File: src/rtl/cam_stream_gen.sv
// -----------------------------------------------------------------------------
// cam_stream_gen
//   Synthetic OV-style camera source. It produces an RGB565 byte stream with
//   VSYNC/HREF framing, driven by a pixel clock that is CLOCK/2. Four built-in
//   test patterns are available: colour bars, solid red, a 16x16 checker, and
//   red/blue ramps.
//
//   Ports
//     CLOCK      in   system clock; every flop uses its rising edge
//     RESET      in   asynchronous reset, active low
//     EN         in   frame generation enable (sampled on PCLK falling edges)
//     PATTERN    in   [1:0] pattern select, latched when a frame starts
//     PCLK       out  pixel clock, CLOCK/2, held low during reset
//     VSYNC      out  frame sync, active high
//     HREF       out  line valid, active high
//     DATA       out  [7:0] pixel byte; two bytes per RGB565 pixel, 0 while HREF=0
//     FRAME_DONE out  one-CLOCK pulse when a frame finishes
//     FRAME_CNT  out  [7:0] completed-frame counter, wraps 255->0
//
//   Build option
//     CAM_GEN_SCROLL_EN : if defined, the pattern x coordinate becomes
//                         (x + FRAME_CNT) mod H_ACTIVE, so the image scrolls
//                         one pixel per frame. If undefined, patterns are static.
//
//   Every timing parameter is expected to be >= 1, and H_ACTIVE >= 2.
// -----------------------------------------------------------------------------
module cam_stream_gen #(
  parameter int H_ACTIVE = 176,
  parameter int V_ACTIVE = 144,
  parameter int H_BLANK  = 16,
  parameter int VS_LINES = 3,
  parameter int V_BACK   = 2,
  parameter int V_FRONT  = 2
) (
  input  logic       CLOCK,
  input  logic       RESET,
  input  logic       EN,
  input  logic [1:0] PATTERN,
  output logic       PCLK,
  output logic       VSYNC,
  output logic       HREF,
  output logic [7:0] DATA,
  output logic       FRAME_DONE,
  output logic [7:0] FRAME_CNT
);

  // Line time, measured in PCLK periods.
  localparam int L    = 2*H_ACTIVE + H_BLANK;
  localparam int HW   = $clog2(L);
  localparam int M1   = (VS_LINES > V_BACK)  ? VS_LINES : V_BACK;
  localparam int M2   = (V_ACTIVE > V_FRONT) ? V_ACTIVE : V_FRONT;
  localparam int VMAX = (M1 > M2) ? M1 : M2;
  localparam int VW   = $clog2(VMAX + 1);

  localparam logic [HW-1:0] H_LAST     = HW'(L - 1);
  localparam logic [HW-1:0] H_ACT_LAST = HW'(2*H_ACTIVE - 1);
  localparam logic [VW-1:0] VS_LAST    = VW'(VS_LINES - 1);
  localparam logic [VW-1:0] VB_LAST    = VW'(V_BACK - 1);
  localparam logic [VW-1:0] VA_LAST    = VW'(V_ACTIVE - 1);
  localparam logic [VW-1:0] VF_LAST    = VW'(V_FRONT - 1);

  localparam logic [2:0] S_IDLE   = 3'd0;
  localparam logic [2:0] S_VS     = 3'd1;
  localparam logic [2:0] S_VBACK  = 3'd2;
  localparam logic [2:0] S_ACTIVE = 3'd3;
  localparam logic [2:0] S_HBLANK = 3'd4;
  localparam logic [2:0] S_VFRONT = 3'd5;

  logic          pclk_q;
  logic [2:0]    state, nxt_state;
  logic [HW-1:0] h, nxt_h;      // PCLK index within the current line (0..L-1)
  logic [VW-1:0] v, nxt_v;      // line index within the current state
  logic [1:0]    pat_q, nxt_pat;
  logic          line_end;
  logic          frame_end;
  logic          vsync_q, href_q, fd_q;
  logic [7:0]    data_q, fcnt_q;
  logic [7:0]    pix_byte;
  logic [15:0]   x_s;
  logic [31:0]   x8;
  logic [2:0]    bar;
  logic [15:0]   rgb;

  // The framing state advances only on edges where PCLK goes from 1 to 0.
  // The receiver samples on the PCLK rising edge, half a period later, so
  // all outputs are stable by then.
  logic fall;
  assign fall     = pclk_q;
  assign line_end = (h == H_LAST);

  // ---------------------------------------------------------------------------
  // Frame sequencer. The line counter h runs 0..L-1 in every state except
  // IDLE. ACTIVE covers h < 2*H_ACTIVE and HBLANK covers the remainder of the
  // line, so horizontal timing is the same everywhere.
  // ---------------------------------------------------------------------------
  always_comb begin
    nxt_state = state;
    nxt_h     = h;
    nxt_v     = v;
    nxt_pat   = pat_q;
    frame_end = 1'b0;
    case (state)
      S_IDLE: begin
        if (EN) begin
          nxt_state = S_VS;
          nxt_h     = '0;
          nxt_v     = '0;
          nxt_pat   = PATTERN;
        end
      end
      S_VS: begin
        if (line_end) begin
          nxt_h = '0;
          if (v == VS_LAST) begin
            nxt_state = S_VBACK;
            nxt_v     = '0;
          end else begin
            nxt_v = v + 1'b1;
          end
        end else begin
          nxt_h = h + 1'b1;
        end
      end
      S_VBACK: begin
        if (line_end) begin
          nxt_h = '0;
          if (v == VB_LAST) begin
            nxt_state = S_ACTIVE;
            nxt_v     = '0;
          end else begin
            nxt_v = v + 1'b1;
          end
        end else begin
          nxt_h = h + 1'b1;
        end
      end
      S_ACTIVE: begin
        nxt_h = h + 1'b1;
        if (h == H_ACT_LAST) nxt_state = S_HBLANK;
      end
      S_HBLANK: begin
        if (line_end) begin
          nxt_h = '0;
          if (v == VA_LAST) begin
            nxt_state = S_VFRONT;
            nxt_v     = '0;
          end else begin
            nxt_state = S_ACTIVE;
            nxt_v     = v + 1'b1;
          end
        end else begin
          nxt_h = h + 1'b1;
        end
      end
      S_VFRONT: begin
        if (line_end) begin
          nxt_h = '0;
          if (v == VF_LAST) begin
            // Back-to-back frames go straight into VS with no idle PCLK.
            // EN is checked only here, so dropping it mid-frame never cuts a
            // frame short.
            frame_end = 1'b1;
            nxt_v     = '0;
            if (EN) begin
              nxt_state = S_VS;
              nxt_pat   = PATTERN;
            end else begin
              nxt_state = S_IDLE;
            end
          end else begin
            nxt_v = v + 1'b1;
          end
        end else begin
          nxt_h = h + 1'b1;
        end
      end
      default: begin
        nxt_state = S_IDLE;
        nxt_h     = '0;
        nxt_v     = '0;
      end
    endcase
  end

  // ---------------------------------------------------------------------------
  // Pixel generation. This looks at the *next* counters, so the registered
  // DATA byte lines up with the registered HREF. pat_q is already latched when
  // VS is entered, well before the first active byte.
  // ---------------------------------------------------------------------------
`ifdef CAM_GEN_SCROLL_EN
  localparam int XOW = $clog2(H_ACTIVE);
  logic [XOW-1:0] scroll_off;   // FRAME_CNT mod H_ACTIVE, tracked incrementally
  logic [15:0]    x_sum;

  always_ff @(posedge CLOCK or negedge RESET) begin
    if (!RESET) begin
      scroll_off <= '0;
    end else if (fall && frame_end) begin
      // Because 256 is not a multiple of H_ACTIVE, the offset must restart
      // at zero whenever the 8-bit frame counter wraps.
      if (fcnt_q == 8'hFF || scroll_off == XOW'(H_ACTIVE - 1)) scroll_off <= '0;
      else                                                       scroll_off <= scroll_off + 1'b1;
    end
  end

  always_comb begin
    x_sum = 16'(nxt_h[HW-1:1]) + 16'(scroll_off);
    x_s   = (x_sum >= 16'(H_ACTIVE)) ? x_sum - 16'(H_ACTIVE) : x_sum;
  end
`else
  always_comb x_s = 16'(nxt_h[HW-1:1]);
`endif

  always_comb begin
    // bar = (x*8)/H_ACTIVE, computed with compares against constant
    // thresholds so that no divider is needed.
    x8  = {13'd0, x_s, 3'b000};
    bar = 3'd0;
    for (int k = 1; k < 8; k++) begin
      if (x8 >= 32'(k*H_ACTIVE)) bar = 3'(k);
    end

    case (pat_q)
      2'd0: begin
        case (bar)
          3'd0:    rgb = 16'hFFFF;
          3'd1:    rgb = 16'hFFE0;
          3'd2:    rgb = 16'h07FF;
          3'd3:    rgb = 16'h07E0;
          3'd4:    rgb = 16'hF81F;
          3'd5:    rgb = 16'hF800;
          3'd6:    rgb = 16'h001F;
          default: rgb = 16'h0000;
        endcase
      end
      2'd1:    rgb = 16'hF800;
      2'd2:    rgb = (x_s[4] ^ (|(16'(nxt_v) & 16'h0010))) ? 16'hFFFF : 16'h0000;
      default: rgb = {x_s[7:3], 6'b000000, ~x_s[7:3]};
    endcase

    // An even PCLK index in the line carries the high byte.
    pix_byte = nxt_h[0] ? rgb[7:0] : rgb[15:8];
  end

  // ---------------------------------------------------------------------------
  // State and output registers
  // ---------------------------------------------------------------------------
  always_ff @(posedge CLOCK or negedge RESET) begin
    if (!RESET) begin
      pclk_q  <= 1'b0;
      state   <= S_IDLE;
      h       <= '0;
      v       <= '0;
      pat_q   <= 2'd0;
      vsync_q <= 1'b0;
      href_q  <= 1'b0;
      data_q  <= 8'h00;
      fd_q    <= 1'b0;
      fcnt_q  <= 8'h00;
    end else begin
      pclk_q <= ~pclk_q;
      fd_q   <= 1'b0;   // a set on a falling edge lasts exactly one CLOCK
      if (fall) begin
        state   <= nxt_state;
        h       <= nxt_h;
        v       <= nxt_v;
        pat_q   <= nxt_pat;
        vsync_q <= (nxt_state == S_VS);
        href_q  <= (nxt_state == S_ACTIVE);
        data_q  <= (nxt_state == S_ACTIVE) ? pix_byte : 8'h00;
        if (frame_end) begin
          fd_q   <= 1'b1;
          fcnt_q <= fcnt_q + 8'd1;
        end
      end
    end
  end

  assign PCLK       = pclk_q;
  assign VSYNC      = vsync_q;
  assign HREF       = href_q;
  assign DATA       = data_q;
  assign FRAME_DONE = fd_q;
  assign FRAME_CNT  = fcnt_q;

endmodule
File: config.mk
export PLATFORM = ihp-sg13g2
export DESIGN_NAME = cam_stream_gen
export DESIGN_NICKNAME = d
export VERILOG_FILES = /design/src/rtl/cam_stream_gen.sv
export SDC_FILE = /design/constraint.sdc
export NUM_CORES = 1
export LEC_CHECK = 0
export BUFFER_PORTS_ARGS = -buffer_cell sg13g2_buf_4
export CORE_MARGIN = 24
export CORE_UTILIZATION = 50
export CTS_BUF_LIST = sg13g2_buf_8
export CTS_CLUSTER_DIAMETER = 150
export DETAILED_ROUTE_END_ITERATION = 10
export PLACE_DENSITY = 0.8
export SETUP_SLACK_MARGIN = 0.02
export SLEW_MARGIN = 5
export SYNTH_ARGS = -nofsm -noshare
export SYNTH_HDL_FRONTEND = slang
export SYNTH_SLANG_ARGS = --single-unit
File: constraint.sdc
create_clock -name CLOCK -period 3.44 [get_ports CLOCK]
set_clock_uncertainty 0.1 [all_clocks]
set_input_delay 0.172 -clock CLOCK [delete_from_list [all_inputs] [get_ports CLOCK]]
set_output_delay 0.172 -clock CLOCK [all_outputs]
set_load 0.05 [all_outputs]
File: ihp-sg13g2_excerpts/config.mk
# Excerpt of ihp-sg13g2/config.mk
# The design's config.mk overrides what is set with ?=.
export DONT_USE_CELLS += \
sg13g2_lgcp_1 \
sg13g2_sighold \
sg13g2_slgcp_1 \
sg13g2_dfrbp_2
export IO_PLACER_V ?= Metal2
export IO_PLACER_H ?= Metal3
export CORE_MARGIN ?= 17.5
export PLACE_DENSITY ?= 0.65
export MIN_ROUTING_LAYER    ?= Metal2
export MAX_ROUTING_LAYER    ?= Metal5
File: ihp-sg13g2_excerpts/tech.lef
# Excerpt of ihp-sg13g2/lef/sg13g2_tech.lef
LAYER Metal2
  TYPE ROUTING ;
  DIRECTION VERTICAL ;
  PITCH 0.48 ;
  WIDTH 0.20 ;
END Metal2
LAYER Metal3
  TYPE ROUTING ;
  DIRECTION HORIZONTAL ;
  PITCH 0.42 ;
  WIDTH 0.20 ;
END Metal3
LAYER Metal4
  TYPE ROUTING ;
  DIRECTION VERTICAL ;
  PITCH 0.48 ;
  WIDTH 0.20 ;
END Metal4
LAYER Metal5
  TYPE ROUTING ;
  DIRECTION HORIZONTAL ;
  PITCH 0.42 ;
  WIDTH 0.20 ;
END Metal5
# Excerpt of ihp-sg13g2/lef/sg13g2_stdcell.lef
SITE CoreSite
  CLASS CORE ;
  SIZE 0.48 BY 3.78 ;
END CoreSite
File: ihp-sg13g2_excerpts/setRC.tcl
# Excerpt of ihp-sg13g2/setRC.tcl
# kohm/um and pF/um, for estimates until the routed wires are extracted.
set_layer_rc -layer Metal2 -resistance 2.53519E-03 -capacitance 1.69121E-04
set_layer_rc -layer Metal3 -resistance 1.54329E-03 -capacitance 1.82832E-04
set_layer_rc -layer Metal4 -resistance 6.31424E-04 -capacitance 1.66454E-04
set_layer_rc -layer Metal5 -resistance 6.84051E-04 -capacitance 8.57431E-05
set_wire_rc -signal -resistance 2.07259E-03 -capacitance 1.73072E-04
set_wire_rc -clock -resistance 2.48603E-03 -capacitance 1.44812E-04
File: ihp-sg13g2_excerpts/cells.lib
/* Parts of the Liberty data used for synthesis and timing (excerpt, values as in the source).
   Cells: for some kinds of gate, the type with the most instances after synthesis (run 1). It also
   covers part of the worst setup path after synthesis (run 1). Some of that path's arcs have their
   delay table, in full. Further tables are examples, with their first few index points only. Other
   cells, attributes and tables are omitted. */
/* ihp-sg13g2/lib/sg13g2_stdcell_typ_1p20V_25C.lib */
library (sg13g2_stdcell_typ_1p20V_25C) {
  delay_model : table_lookup;
  capacitive_load_unit (1,pf);
  leakage_power_unit : "1pW";
  time_unit : "1ns";
  voltage_unit : "1V";
  nom_temperature : 25;
  nom_voltage : 1.2;
  operating_conditions (sg13g2_stdcell_typ_1p20V_25C) {
    process : 1;
    temperature : 25;
    voltage : 1.2;
  }
  lu_table_template (TIMING_DELAY_7x7ds1) {
    variable_1 : input_net_transition;
    variable_2 : total_output_net_capacitance;
  }
  power_lut_template (passive_POWER_7x1ds1) {
    variable_1 : input_transition_time;
  }
  cell (sg13g2_and4_1) {
    area : 14.5152;
    pin (X) {
      direction : "output";
      function : "(A*B*C*D)";
      max_capacitance : 0.3;
      timing () {
        related_pin : "D";
        timing_sense : positive_unate;
        timing_type : combinational;
        cell_rise (TIMING_DELAY_7x7ds1) {
          index_1 ("0.0186, 0.0966, 0.174, 0.3294, 0.6408, 1.263, 2.5074");
          index_2 ("0.001, 0.0234, 0.039, 0.0648, 0.108, 0.18, 0.3");
          values ( \
            "0.139669, 0.222515, 0.268042, 0.340424, 0.460277, 0.659686, 0.992166", \
            "0.167619, 0.250848, 0.296248, 0.368772, 0.488779, 0.688332, 1.02136", \
            "0.188147, 0.272422, 0.317811, 0.390374, 0.51056, 0.710065, 1.04319", \
            "0.219707, 0.306693, 0.352879, 0.425586, 0.545731, 0.74549, 1.07782", \
            "0.266848, 0.358678, 0.406037, 0.478739, 0.599117, 0.799065, 1.13135", \
            "0.328531, 0.433812, 0.482444, 0.556144, 0.67682, 0.876498, 1.209", \
            "0.406744, 0.535035, 0.590055, 0.667628, 0.790693, 0.991839, 1.32368" \
          );
        }
      }
    }
    pin (A) {
      direction : "input";
      capacitance : 0.00236977;
      rise_capacitance : 0.0023564;
      fall_capacitance : 0.00238314;
    }
    pin (B) {
      direction : "input";
      capacitance : 0.00249579;
      rise_capacitance : 0.00253026;
      fall_capacitance : 0.00246131;
    }
    pin (C) {
      direction : "input";
      capacitance : 0.00249119;
      rise_capacitance : 0.00253497;
      fall_capacitance : 0.00244741;
    }
    pin (D) {
      direction : "input";
      capacitance : 0.00249915;
      rise_capacitance : 0.00255237;
      fall_capacitance : 0.00244592;
    }
  }
  cell (sg13g2_dfrbpq_1) {
    area : 48.9888;
    cell_leakage_power : 510.516;
    pin (Q) {
      direction : "output";
      function : "IQ";
      max_capacitance : 0.3;
    }
    pin (CLK) {
      direction : "input";
      capacitance : 0.00276968;
      rise_capacitance : 0.00296935;
      fall_capacitance : 0.00253673;
      internal_power () {
        rise_power (passive_POWER_7x1ds1) {
          index_1 ("0.0186, 0.0966");
          values ( \
            "0.0110468, 0.0106605" \
          );
        }
      }
    }
    pin (D) {
      direction : "input";
      capacitance : 0.00141962;
      rise_capacitance : 0.00140953;
      fall_capacitance : 0.00142972;
    }
    pin (RESET_B) {
      direction : "input";
      capacitance : 0.00508666;
      rise_capacitance : 0.00509659;
      fall_capacitance : 0.00507838;
    }
    ff (IQ,IQN) {
      clear : "RESET_B'";
      clocked_on : "CLK";
      next_state : "D";
    }
  }
  cell (sg13g2_nand2_1) {
    area : 7.2576;
    cell_leakage_power : 81.2456;
    pin (Y) {
      direction : "output";
      function : "!(A*B)";
      max_capacitance : 0.3;
    }
    pin (A) {
      direction : "input";
      capacitance : 0.00288593;
      rise_capacitance : 0.00292764;
      fall_capacitance : 0.00284422;
    }
    pin (B) {
      direction : "input";
      capacitance : 0.00297812;
      rise_capacitance : 0.00309603;
      fall_capacitance : 0.0028602;
    }
  }
  cell (sg13g2_nand4_1) {
    area : 10.8864;
    pin (Y) {
      direction : "output";
      function : "!(A*B*C*D)";
      max_capacitance : 0.3;
      timing () {
        related_pin : "B";
        timing_sense : negative_unate;
        timing_type : combinational;
        cell_fall (TIMING_DELAY_7x7ds1) {
          index_1 ("0.0186, 0.0966, 0.174, 0.3294, 0.6408, 1.263, 2.5074");
          index_2 ("0.001, 0.0234, 0.039, 0.0648, 0.108, 0.18, 0.3");
          values ( \
            "0.0712232, 0.249198, 0.371532, 0.573904, 0.912287, 1.4768, 2.41725", \
            "0.0971045, 0.281225, 0.404159, 0.607289, 0.945852, 1.51009, 2.45048", \
            "0.115536, 0.311595, 0.435433, 0.638403, 0.97753, 1.54208, 2.48256", \
            "0.142168, 0.366828, 0.495835, 0.701153, 1.0408, 1.60588, 2.54714", \
            "0.179651, 0.458491, 0.602686, 0.821321, 1.16821, 1.73442, 2.67545", \
            "0.235331, 0.597597, 0.774187, 1.02576, 1.4034, 1.98936, 2.93715", \
            "0.322433, 0.80121, 1.02814, 1.34115, 1.78887, 2.44142, 3.4374" \
          );
        }
      }
    }
    pin (A) {
      direction : "input";
      capacitance : 0.00287103;
      rise_capacitance : 0.00290247;
      fall_capacitance : 0.00283958;
    }
    pin (B) {
      direction : "input";
      capacitance : 0.00301034;
      rise_capacitance : 0.00310698;
      fall_capacitance : 0.00291369;
    }
    pin (C) {
      direction : "input";
      capacitance : 0.00302907;
      rise_capacitance : 0.00313842;
      fall_capacitance : 0.00291972;
    }
    pin (D) {
      direction : "input";
      capacitance : 0.00299934;
      rise_capacitance : 0.00312127;
      fall_capacitance : 0.00287742;
    }
  }
  cell (sg13g2_nor2b_2) {
    area : 12.7008;
    pin (Y) {
      direction : "output";
      function : "!(A+!B_N)";
      max_capacitance : 0.6;
      timing () {
        related_pin : "B_N";
        timing_sense : positive_unate;
        timing_type : combinational;
        cell_fall (TIMING_DELAY_7x7ds1) {
          index_1 ("0.0186, 0.0966, 0.174, 0.3294, 0.6408, 1.263, 2.5074");
          index_2 ("0.001, 0.0468, 0.078, 0.1296, 0.216, 0.36, 0.6");
          values ( \
            "0.0700496, 0.129777, 0.165906, 0.225027, 0.323606, 0.48757, 0.760409", \
            "0.10684, 0.167617, 0.203814, 0.262942, 0.361491, 0.525297, 0.798196", \
            "0.131482, 0.193655, 0.229943, 0.288948, 0.387458, 0.551188, 0.823979", \
            "0.167015, 0.232196, 0.268586, 0.327501, 0.425947, 0.58955, 0.86224", \
            "0.215332, 0.287361, 0.323522, 0.382323, 0.480558, 0.643812, 0.916196", \
            "0.274089, 0.357559, 0.395418, 0.454866, 0.552959, 0.715062, 0.986886", \
            "0.34411, 0.448151, 0.490401, 0.55192, 0.649445, 0.813403, 1.08365" \
          );
        }
      }
    }
    pin (A) {
      direction : "input";
      capacitance : 0.00567165;
      rise_capacitance : 0.00582798;
      fall_capacitance : 0.00551533;
    }
    pin (B_N) {
      direction : "input";
      capacitance : 0.00268047;
      rise_capacitance : 0.00272502;
      fall_capacitance : 0.00263592;
    }
  }
  cell (sg13g2_o21ai_1) {
    area : 9.072;
    cell_leakage_power : 126.64;
    pin (Y) {
      direction : "output";
      function : "!((A1+A2)*B1)";
      max_capacitance : 0.3;
    }
    pin (A1) {
      direction : "input";
      capacitance : 0.00337155;
      rise_capacitance : 0.00346418;
      fall_capacitance : 0.00327892;
    }
    pin (A2) {
      direction : "input";
      capacitance : 0.0033406;
      rise_capacitance : 0.00352754;
      fall_capacitance : 0.00315366;
    }
    pin (B1) {
      direction : "input";
      capacitance : 0.00320963;
      rise_capacitance : 0.00329962;
      fall_capacitance : 0.00311964;
    }
  }
}
# [Use of the excerpt's cells after synthesis (run 1)]
[synth_cell_usage] cell_type="o21ai_1" count=50 total_area_um2=453.6
[synth_cell_usage] cell_type="dfrbpq_1" count=42 total_area_um2=2057.5
[synth_cell_usage] cell_type="nand2_1" count=34 total_area_um2=246.8
[synth_cell_usage] cell_type="nand4_1" count=8 total_area_um2=87.1
[synth_cell_usage] cell_type="and4_1" count=2 total_area_um2=29.0
[synth_cell_usage] cell_type="nor2b_2" count=1 total_area_um2=12.7
[synth_cell_usage] cell_type="other types (29)" count=245 total_area_um2=2461.7
[synth_cell_usage] cell_type="total" count=382 total_area_um2=5348.4

# [Worst setup path after synthesis (run 1), arc by arc]
# OpenSTA, ideal clock, no wires.
[synth_path_start] path_type="reg-to-reg" launch_clock_arrival_ns=0.0000
[synth_arcs] cell_type="dfrbpq_1" pins="CLK to Q" edge_in_out="rise to rise" input_transition_ns=0.0000 output_load_pF=0.0087 cell_delay_ns=0.1698 t_out_ns=0.1698
[synth_arcs] cell_type="buf_8" pins="A to X" edge_in_out="rise to rise" input_transition_ns=0.0467 output_load_pF=0.0267 cell_delay_ns=0.0796 t_out_ns=0.2494
[synth_arcs] cell_type="and4_1" pins="D to X" edge_in_out="rise to rise" input_transition_ns=0.0280 output_load_pF=0.0064 cell_delay_ns=0.1631 t_out_ns=0.4125
[synth_arcs] cell_type="buf_4" pins="A to X" edge_in_out="rise to rise" input_transition_ns=0.0524 output_load_pF=0.0317 cell_delay_ns=0.1141 t_out_ns=0.5266
[synth_arcs] cell_type="nand4_1" pins="B to Y" edge_in_out="rise to fall" input_transition_ns=0.0493 output_load_pF=0.0181 cell_delay_ns=0.2191 t_out_ns=0.7457
[synth_arcs] cell_type="nor3_2" pins="A to Y" edge_in_out="fall to rise" input_transition_ns=0.2335 output_load_pF=0.0059 cell_delay_ns=0.1408 t_out_ns=0.8865
[synth_arcs] cell_type="a221oi_1" pins="A1 to Y" edge_in_out="rise to fall" input_transition_ns=0.0891 output_load_pF=0.0056 cell_delay_ns=0.1056 t_out_ns=0.9921
[synth_arcs] cell_type="xnor2_1" pins="A to Y" edge_in_out="fall to rise" input_transition_ns=0.0892 output_load_pF=0.0093 cell_delay_ns=0.1296 t_out_ns=1.1217
[synth_arcs] cell_type="a21oi_1" pins="A2 to Y" edge_in_out="rise to fall" input_transition_ns=0.1153 output_load_pF=0.0056 cell_delay_ns=0.0991 t_out_ns=1.2208
[synth_arcs] cell_type="nor2b_2" pins="B_N to Y" edge_in_out="fall to fall" input_transition_ns=0.0652 output_load_pF=0.0087 cell_delay_ns=0.1022 t_out_ns=1.3230
[synth_arcs] cell_type="a221oi_1" pins="B2 to Y" edge_in_out="fall to rise" input_transition_ns=0.0462 output_load_pF=0.0068 cell_delay_ns=0.1695 t_out_ns=1.4926
[synth_arcs] cell_type="nand2b_1" pins="A_N to Y" edge_in_out="rise to rise" input_transition_ns=0.1547 output_load_pF=0.0014 cell_delay_ns=0.1024 t_out_ns=1.5950
[synth_capture] arrival_ns=1.5950 required_time_ns=3.2205 setup_slack_ns=1.6255

==> results of run 1 <==
[sequential cells by signal, summed over array words and instances, names as in the netlist]
signal      flops
state           3
h               9
PCLK            1
FRAME_DONE      1
VSYNC           1
FRAME_CNT       8
HREF            1
DATA            8
v               8
pat_q           2
[worst max-delay path: cells and delay by family (launching register included)]
family	cells	cell delay (ns)
flops	1	0.23
simple gates	7	1.40
compound gates	2	0.51
[routing by layer]
layer   up-vias  GRT usage [%]  routed length, um
Metal5        -              0                  0
Metal4        0              0                520
Metal3       85           9.02               4340
Metal1     1451              -                  -
Metal2     1321           15.8               5070
[layout make-up]
class                      count  area share (%)
timing repair buffer          48            8.95
inverter                      23            2.14
clock buffer                   9            3.64
clock inverter                 6           0.559
sequential                    42            35.2
multi-input combinational    295            49.5
[where the power goes]
part | internal (W) | switching [W]
sequential | 0.000651 | 0.00000124
clock | 0.000197 | 0.000126
combinational | 0.00000609 | 0.0000115
total | 0.000854 | 0.000139
[per-stage QoR]
step | instances | utilization (%) | setup slack (ns) | total power, W
6_report | 423 | 57.6 | 1.07 | 0.000993
2_1_floorplan | 382 | - | 1.63 | 0.000664
5_1_grt | 423 | 57.6 | 0.841 | 0.00102
3_3_place_gp | 408 | 55.2 | 1.25 | 0.000675
4_1_cts | 423 | 57.6 | 1.12 | 0.00100
3_5_place_dp | 408 | 55.2 | 1.13 | 0.000675
[cell families after synthesis]
kind of cell	Yosys count	synth area share, %
flip-flops	42	38.5
multiplexers	2	0.678
AND/OR/NAND/NOR	165	28.3
XOR/XNOR	12	3.26
buffers and inverters	45	7.53
AO/OA/AOI/OAI	116	21.8
[placed cells by master, fill, tap and decap left out, types with 3 or more instances in the layout]
master,n
and2_1,16
a21oi_1,33
o21ai_1,50
buf_8,9
or2_1,4
or3_1,3
and3_1,4
nand4_1,8
dfrbpq_1,42
xor2_1,3
inv_1,29
nor3_1,12
buf_4,24
nand3_1,25
nand2_1,34
nor2_1,24
nand3b_1,4
a22oi_1,11
a21o_1,14
nor2b_1,11
nand2b_1,8
buf_1,24
a221oi_1,7
xnor2_1,9
[final timing paths]
| check | cells past startpoint | slack, ns | to | startpoint |
|---|---|---|---|---|
| worst max-delay path | 9 | 1.07 | DATA[2] | h[1] |
| worst min-delay path | 3 | 0.07 | pat_q[1] | PATTERN[1] |
| worst max register to register | 9 | 1.07 | DATA[2] | h[1] |
| worst min register to register | 1 | 0.18 | FRAME_CNT[7] | FRAME_CNT[7] |
| max in group asynchronous | 4 | 2.47 | DATA[2] | RESET |
| min in group asynchronous | 1 | 0.10 | v[5] | RESET |
==> flow_metrics.tcl, run 1 <==
set metrics [dict create \
    rsz0062_at_grt "no" \
    clockBufferDepth 2 \
    wire_per_inst_um 23.5 \
    path_cells "nand4_1 -> nor4_2 -> o21ai_1 -> nand3_1 -> and2_1 -> nand2_2 -> or3_1 -> a221oi_1 -> nand2b_1" \
    synth_seq_cells 42 \
    cap_viol_max_count 0 \
    io_pins 25 \
    grt_max_degree 9 \
    port_buffers 24 \
    syn_to_final_growth_pct 9.16 \
    fin_area_mm2 0.00584 \
    drtIter0Drc 264 \
    vias 2857 \
    fp.dieH_um 151 \
    htree_num_levels 3 \
    cts_tree "done" \
    initial_utilization_pct 52.7 \
    grt_use_total_pct 6.01 \
    yosysWarnings 1 \
    die_area_mm2 0.0229 \
    slew-limit-headroom_pct 84.9 \
    seq_area_mm2 0.00206 \
    numCtsBuffers 9 \
    synth_fp_nets 387 \
    fmax_ghz 0.422 \
    nets 424 \
    drtAntennaViolNets 0 \
    num_antenna_cells 0 \
    slew_viol_final 0 \
    synthTopCellsByCount "o21ai_1, dfrbpq_1, nand2_1, a21oi_1, nand3_1" \
    yosysTopAreaCell "dfrbpq_1" \
    fp.coreArea_mm2 0.0101 \
    synthTopCellsByArea "dfrbpq_1, o21ai_1, a21oi_1, nand2_1, nand3_1" \
    detailed_place_hpwl_um 7820 \
    drt-vias-per-instance 6.75 \
    drv_fanout 0 \
    required_ns 3.39 \
    status "finished, final reports clean" \
    post_cts_resized 0 \
    setup_tns_ns 0 \
    hp-class "in2reg" \
    drc 0 \
    cts-root-buf "buf_8" \
    vdd_drop_max_mv 2.05 \
    n_fill_cell 568 \
    ys.flop_type "dfrbpq_1" \
    path_max_fanout 8 \
    arrival_ns 2.32 \
    start_kind "flip-flop" \
    finalSetupViolCount 0 \
    insertion_delay_ns 0.17 \
    critPathKind "reg2reg" \
    routabilityCongestion 0.476 \
    cpPeakStageDelay_ns 0.39 \
    drive_above_1_share_pct 9.46 \
    multiInputGateArea_mm2 0.00289 \
    cts_post_setup_buffers_inserted 0 \
    antenna_found_initial 0 \
    yosysUniqueCellTypes 35 \
    end_kind "flip-flop" \
    finalHoldViolCount 0 \
    fin_crit_ns 2.37 \
    clk_pin_slew_ns 0.03 \
    synth_top_cell_area_share_pct 38.5 \
    totalWireLength_um 9920 \
    grt_pass1_vias 2790 \
    avgSynthCellArea_um2 14.0 \
    dr.pass1.iters 4 \
    cts_sinks 42 \
    power_density_mw_per_mm2 170 \
    hold_slack_ns 0.0664 \
    placementRows 26 \
    worst_pin_slew_ns 0.378 \
    holdBufCountCts 0 \
    gr-total-overflow 0 \
    synth.yosys.seq_area_share_pct 38.5 \
    tap_cells 0 \
    netlist_instances 382 \
    die_x_um 151 \
    leakage_nw 299 \
    grt_pass1_wl_um 16800 \
    min_period_over_period_pct 68.9 \
    syn_area_mm2 0.00535 \
    place_area_mm2 0.00559 \
    crit_slowest_cell "nor4_2" \
    post-synth-top-count-cell "o21ai_1" \
]
No activity file was read; power rests on OpenSTA's default activity.
==> run 2: changes to the inputs <==
- PLACE_DENSITY: 0.8 -> 0.83
- clock period: 3.44 -> 2 ns (I/O delays scaled with it)
==> run 2 against run 1 <==
  * Flip-flop and latch count is the same
  * Clock-buffer cell count is the same
  * Clock power grew 75%
  * Sequential share of layout area shrank 2.5 points
  * Utilization grew 4.8 points
  * Die area is the same
  * Critical endpoint is now DATA[1]
  * Critical path type unchanged
==> flow_metrics.tcl, run 2 (synthesis gave the netlist of run 1 again) <==
set metrics [dict create \
    status "finished, final reports clean" \
    seq_area_mm2 0.00207 \
    layout_common_cells "buf_1, o21ai_1, dfrbpq_1" \
    rsz0062_at_grt "yes" \
    port_buffers 24 \
    initial_utilization_pct 52.7 \
    vias 3116 \
    start_kind "flip-flop" \
    largest_register "h" \
    arrival_ns 1.83 \
    path_max_fanout 7 \
    cp_common_cell "buf_1" \
    syn_to_final_growth_pct 18.2 \
    power_density_mw_per_mm2 273 \
    end_kind "flip-flop" \
    fp.coreArea_mm2 0.0101 \
    fin_crit_ns 1.87 \
    clk_pin_slew_ns 0.03 \
    multiInputGateArea_mm2 0.00297 \
    totalWireLength_um 11200 \
    n_fill_cell 502 \
    num_antenna_cells 0 \
    drive_above_1_share_pct 16.4 \
    io_pins 25 \
    gr-total-overflow 0 \
    grt_use_total_pct 6.49 \
    cts_sinks 42 \
    nets 465 \
    ff2ff_path_depth 10 \
    required_ns 1.95 \
    worstReg2RegEnd "DATA[1]" \
    fin_cells 464 \
    cpPeakStageDelay_ns 0.27 \
    worst_pin_slew_ns 0.316 \
    report.power.total_w 0.00172 \
    numCtsBuffers 9 \
    grt_max_degree 9 \
    grt_pass1_wl_um 17800 \
    vdd_drop_max_mv 3.55 \
    clockBufferDepth 2 \
    fin_area_mm2 0.00632 \
    mostFrequentLayoutCell "buf_1" \
    hp-class "in2async" \
    min_period_over_period_pct 93.7 \
    fmax_ghz 0.533 \
    fp.dieH_um 151 \
    grt_pass1_vias 2964 \
    crit_slowest_cell "dfrbpq_1" \
    die_area_mm2 0.0229 \
    slew_viol_final 0 \
    reg2reg_slack_ns 0.13 \
    cap_viol_max_count 0 \
    final_util_pct 62.3 \
    place_area_mm2 0.00572 \
    leakage_nw 284 \
    drc 0 \
    path_cells "inv_1 -> nor4_2 -> buf_1 -> buf_1 -> nand4_1 -> a21o_1 -> or2_2 -> nor3_2 -> a22oi_1 -> nand2b_1" \
    drt-vias-per-instance 6.72 \
    insertion_delay_ns 0.18 \
    r2r-start "h[5]" \
    htree_num_levels 3 \
    drtAntennaViolNets 0 \
    finalSetupViolCount 0 \
    dr.pass1.iters 4 \
    drv_fanout 0 \
    die_x_um 151 \
    detailed_place_hpwl_um 8280 \
    routabilityCongestion 0.488 \
    cts-root-buf "buf_8" \
    critPathKind "reg2reg" \
    slew-limit-headroom_pct 87.4 \
    crit_start "h[5]" \
    antenna_found_initial 0 \
    placementRows 26 \
    wire_per_inst_um 24.0 \
    placed_cells 425 \
    cts_tree "done" \
    largest_reg_flops 9 \
    finalHoldViolCount 0 \
    drtIter0Drc 309 \
    tap_cells 0 \
]
==> run 2: metal layers <==
metal / routed length (um) / up-vias / part of all wire, % / global-route usage, %
Metal1: - / 1535 / - / -
Metal2: 5620 / 1416 / 50 / 16.5
Metal3: 4680 / 158 / 42 / 10.0
Metal4: 805 / 7 / 7.2 / 0.155
Metal5: 54 / - / 0.48 / 0
==> run 2: repair_timing <==
item                       CTS  global route
hold buffers                 1             1
gates resized for setup      0            35
hold endpoints to repair     1             1
setup endpoints to repair    0            11
setup buffers                0            22
==> run 2: area by class of cell <==
type / count / share of cell area, %
Clock buffer: 9 / 3.36
Clock inverter: 6 / 0.517
Inverter: 23 / 1.98
Multi-Input combinational cell: 295 / 46.9
Sequential cell: 42 / 32.7
Timing Repair Buffer: 89 / 14.5
==> run 2: worst max path at each step <==
stage | end | slack [ns] | cells past startpoint
CTS | DATA[1] | 0.03 | 10
global route | DATA[0] | -0.03 | 9
finish | DATA[1] | 0.13 | 10
floorplan | DATA[0] | 0.19 | 11
detailed placement | DATA[1] | 0.03 | 10
global placement | DATA[2] | 0.07 | 9
==> run 2: critical path, delay by kind of cell, from the launching register on <==
kind / cells / cell delay [ns]
flops: 1 / 0.27
compound gates: 2 / 0.26
simple gates: 5 / 0.79
buf+inv: 3 / 0.33
==> run 2: through the flow <==
step,setup WS [ns],hold slack (ns),setup TNS [ns]
3_5_place_dp,0.0310,0.171,0
5_1_grt,-0.0348,0.0198,-0.0988
3_3_place_gp,0.0690,0.164,0
2_1_floorplan,0.186,0.0956,0
6_report,0.125,0.0363,0
4_1_cts,0.0318,0.00698,0
==> run 2: power breakdown <==
group          internal [W]  total [W]  switching [W]
clock              0.000339   0.000568       0.000228
sequential          0.00112    0.00112     0.00000209
combinational     0.0000126  0.0000339      0.0000213
total               0.00147    0.00172       0.000252
==> run 3: changes to the inputs <==
- CTS_BUF_LIST: sg13g2_buf_8 -> not set
==> run 3 against run 2 <==
  * Flip-flop and latch count is the same
  * Utilization fell by 1.4 points
  * Sequential power about the same
  * Wire length shrank 1.2%
  * Non-clock buffer count rose by 1
  * Fmax shrank 2.2%
  * Via count rose by 0.16%
==> flow_metrics.tcl, run 3 (synthesis gave the netlist of run 1 again) <==
set metrics [dict create \
    drtIter0Drc 296 \
    place_area_mm2 0.00572 \
    grt_pass1_wl_um 17700 \
    ff2ff_path_depth 10 \
    worst_pin_slew_ns 0.310 \
    drt-vias-per-instance 6.71 \
    path_cells "nor2_2 -> buf_2 -> xnor2_1 -> a21o_2 -> a221oi_1 -> or3_1 -> a221oi_1 -> or3_1 -> a221oi_1 -> nand2b_1" \
    rsz0062_at_grt "yes" \
    drive_above_1_share_pct 15.3 \
    finalSetupViolCount 0 \
    routabilityCongestion 0.488 \
    die_x_um 151 \
    io_pins 25 \
    tap_cells 0 \
    detailed_place_hpwl_um 8280 \
    hp-class "in2reg" \
    cts-root-buf "buf_4" \
    wire_per_inst_um 23.7 \
    critPathKind "reg2reg" \
    fmax_ghz 0.522 \
    drtAntennaViolNets 0 \
    cts_tree "done" \
    hold_path_depth 5 \
    seq_area_mm2 0.00207 \
    grt_max_degree 9 \
    slew_viol_final 0 \
    vdd_drop_max_mv 3.89 \
    power_density_mw_per_mm2 247 \
    cp_common_cell "a221oi_1" \
    finalHoldViolCount 0 \
    fp.dieH_um 151 \
    vias 3121 \
    initial_utilization_pct 52.7 \
    end_kind "flip-flop" \
    fin_crit_ns 1.92 \
    grt_use_total_pct 6.45 \
    numCtsBuffers 9 \
    slew-limit-headroom_pct 87.6 \
    layout_common_cells "buf_1, o21ai_1, dfrbpq_1, buf_4" \
    largest_register "h" \
    fp.coreArea_mm2 0.0101 \
    path_buf_inv 1 \
    critical_path_cell_count 10 \
    required_ns 2.01 \
    drc 0 \
    htree_num_levels 3 \
    port_buffers 24 \
    n_fill_cell 516 \
    fin_cells 465 \
    leakage_nw 286 \
    drv_fanout 0 \
    path_max_fanout 7 \
    die_area_mm2 0.0229 \
    crit_slowest_cell "dfrbpq_2" \
    hold_slack_ns 0.0931 \
    setup_tns_ns 0 \
    cpPeakStageDelay_ns 0.22 \
    num_antenna_cells 0 \
    cts_sinks 42 \
    nets 466 \
    cap_viol_max_count 0 \
    grt_pass1_vias 2972 \
    largest_reg_flops 9 \
    multiInputGateArea_mm2 0.00294 \
    totalWireLength_um 11000 \
    status "finished, final reports clean" \
    start_kind "flip-flop" \
    placed_cells 425 \
    insertion_delay_ns 0.23 \
    fin_area_mm2 0.00618 \
    antenna_found_initial 0 \
    arrival_ns 1.92 \
    syn_to_final_growth_pct 15.5 \
    placementRows 26 \
    clockBufferDepth 2 \
    min_period_over_period_pct 95.8 \
    dr.pass1.iters 4 \
    mostFrequentLayoutCell "buf_1" \
    critPathTopFamily "compound AO/OA/AOI/OAI gates" \
    report.power.total_w 0.00152 \
    clk_pin_slew_ns 0.05 \
    gr-total-overflow 0 \
]
## run 3: layout make-up
| cell class | count | share of cell area, % |
|---|---|---|
| clock buffers | 9 | 2.11 |
| flip-flops and latches | 42 | 33.5 |
| clock inverters | 6 | 0.529 |
| repair buffers | 90 | 14.2 |
| inverters | 23 | 2.03 |
| multi-input cells | 295 | 47.6 |
## run 3: layer usage
| layer | track usage (%) | routed length [um] |
|---|---|---|
| Metal2 | 16.4 | 5370 |
| Metal3 | 9.93 | 4580 |
| Metal4 | 0.251 | 1040 |
| Metal5 | 0 | 33 |
## run 3: worst min-delay path: stages
cell     delay (ns)
buf_4          0.07
inv_1          0.05
nor4_1         0.08
nand2_1        0.05
o21ai_1        0.04
## run 3: final timing paths
check | end | slack [ns] | startpoint
setup reg to reg | DATA[1] | 0.08 | state[2]
setup / recovery | DATA[1] | 0.08 | state[2]
hold / removal | pat_q[1] | 0.09 | EN
min in group asynchronous | v[3] | 0.35 | RESET
hold reg to reg | HREF | 0.20 | HREF
max in group asynchronous | DATA[1] | 0.91 | RESET
## run 3: stage by stage
| stage | worst slack [ns] | util (%) |
|---|---|---|
| 3_3_place_gp | 0.0690 | 56.4 |
| 4_1_cts | 0.0243 | 58.5 |
| 2_1_floorplan | 0.186 | - |
| 3_5_place_dp | 0.0310 | 56.4 |
| 6_report | 0.0831 | 60.9 |
| 5_1_grt | -0.0469 | 60.9 |
## run 3: power breakdown
group	switching, W	internal [W]
registers	0.00000210	0.00112
clock network	0.000197	0.000174
logic	0.0000207	0.0000133
## run 3: repair_timing
| action | in CTS | in global routing |
|---|---|---|
| setup buffers | 0 | 23 |
| hold buffers | 3 | 0 |
| hold endpoints to repair | 7 | 0 |
| endpoints found under the setup margin | 0 | 11 |
| resized for setup | 0 | 27 |
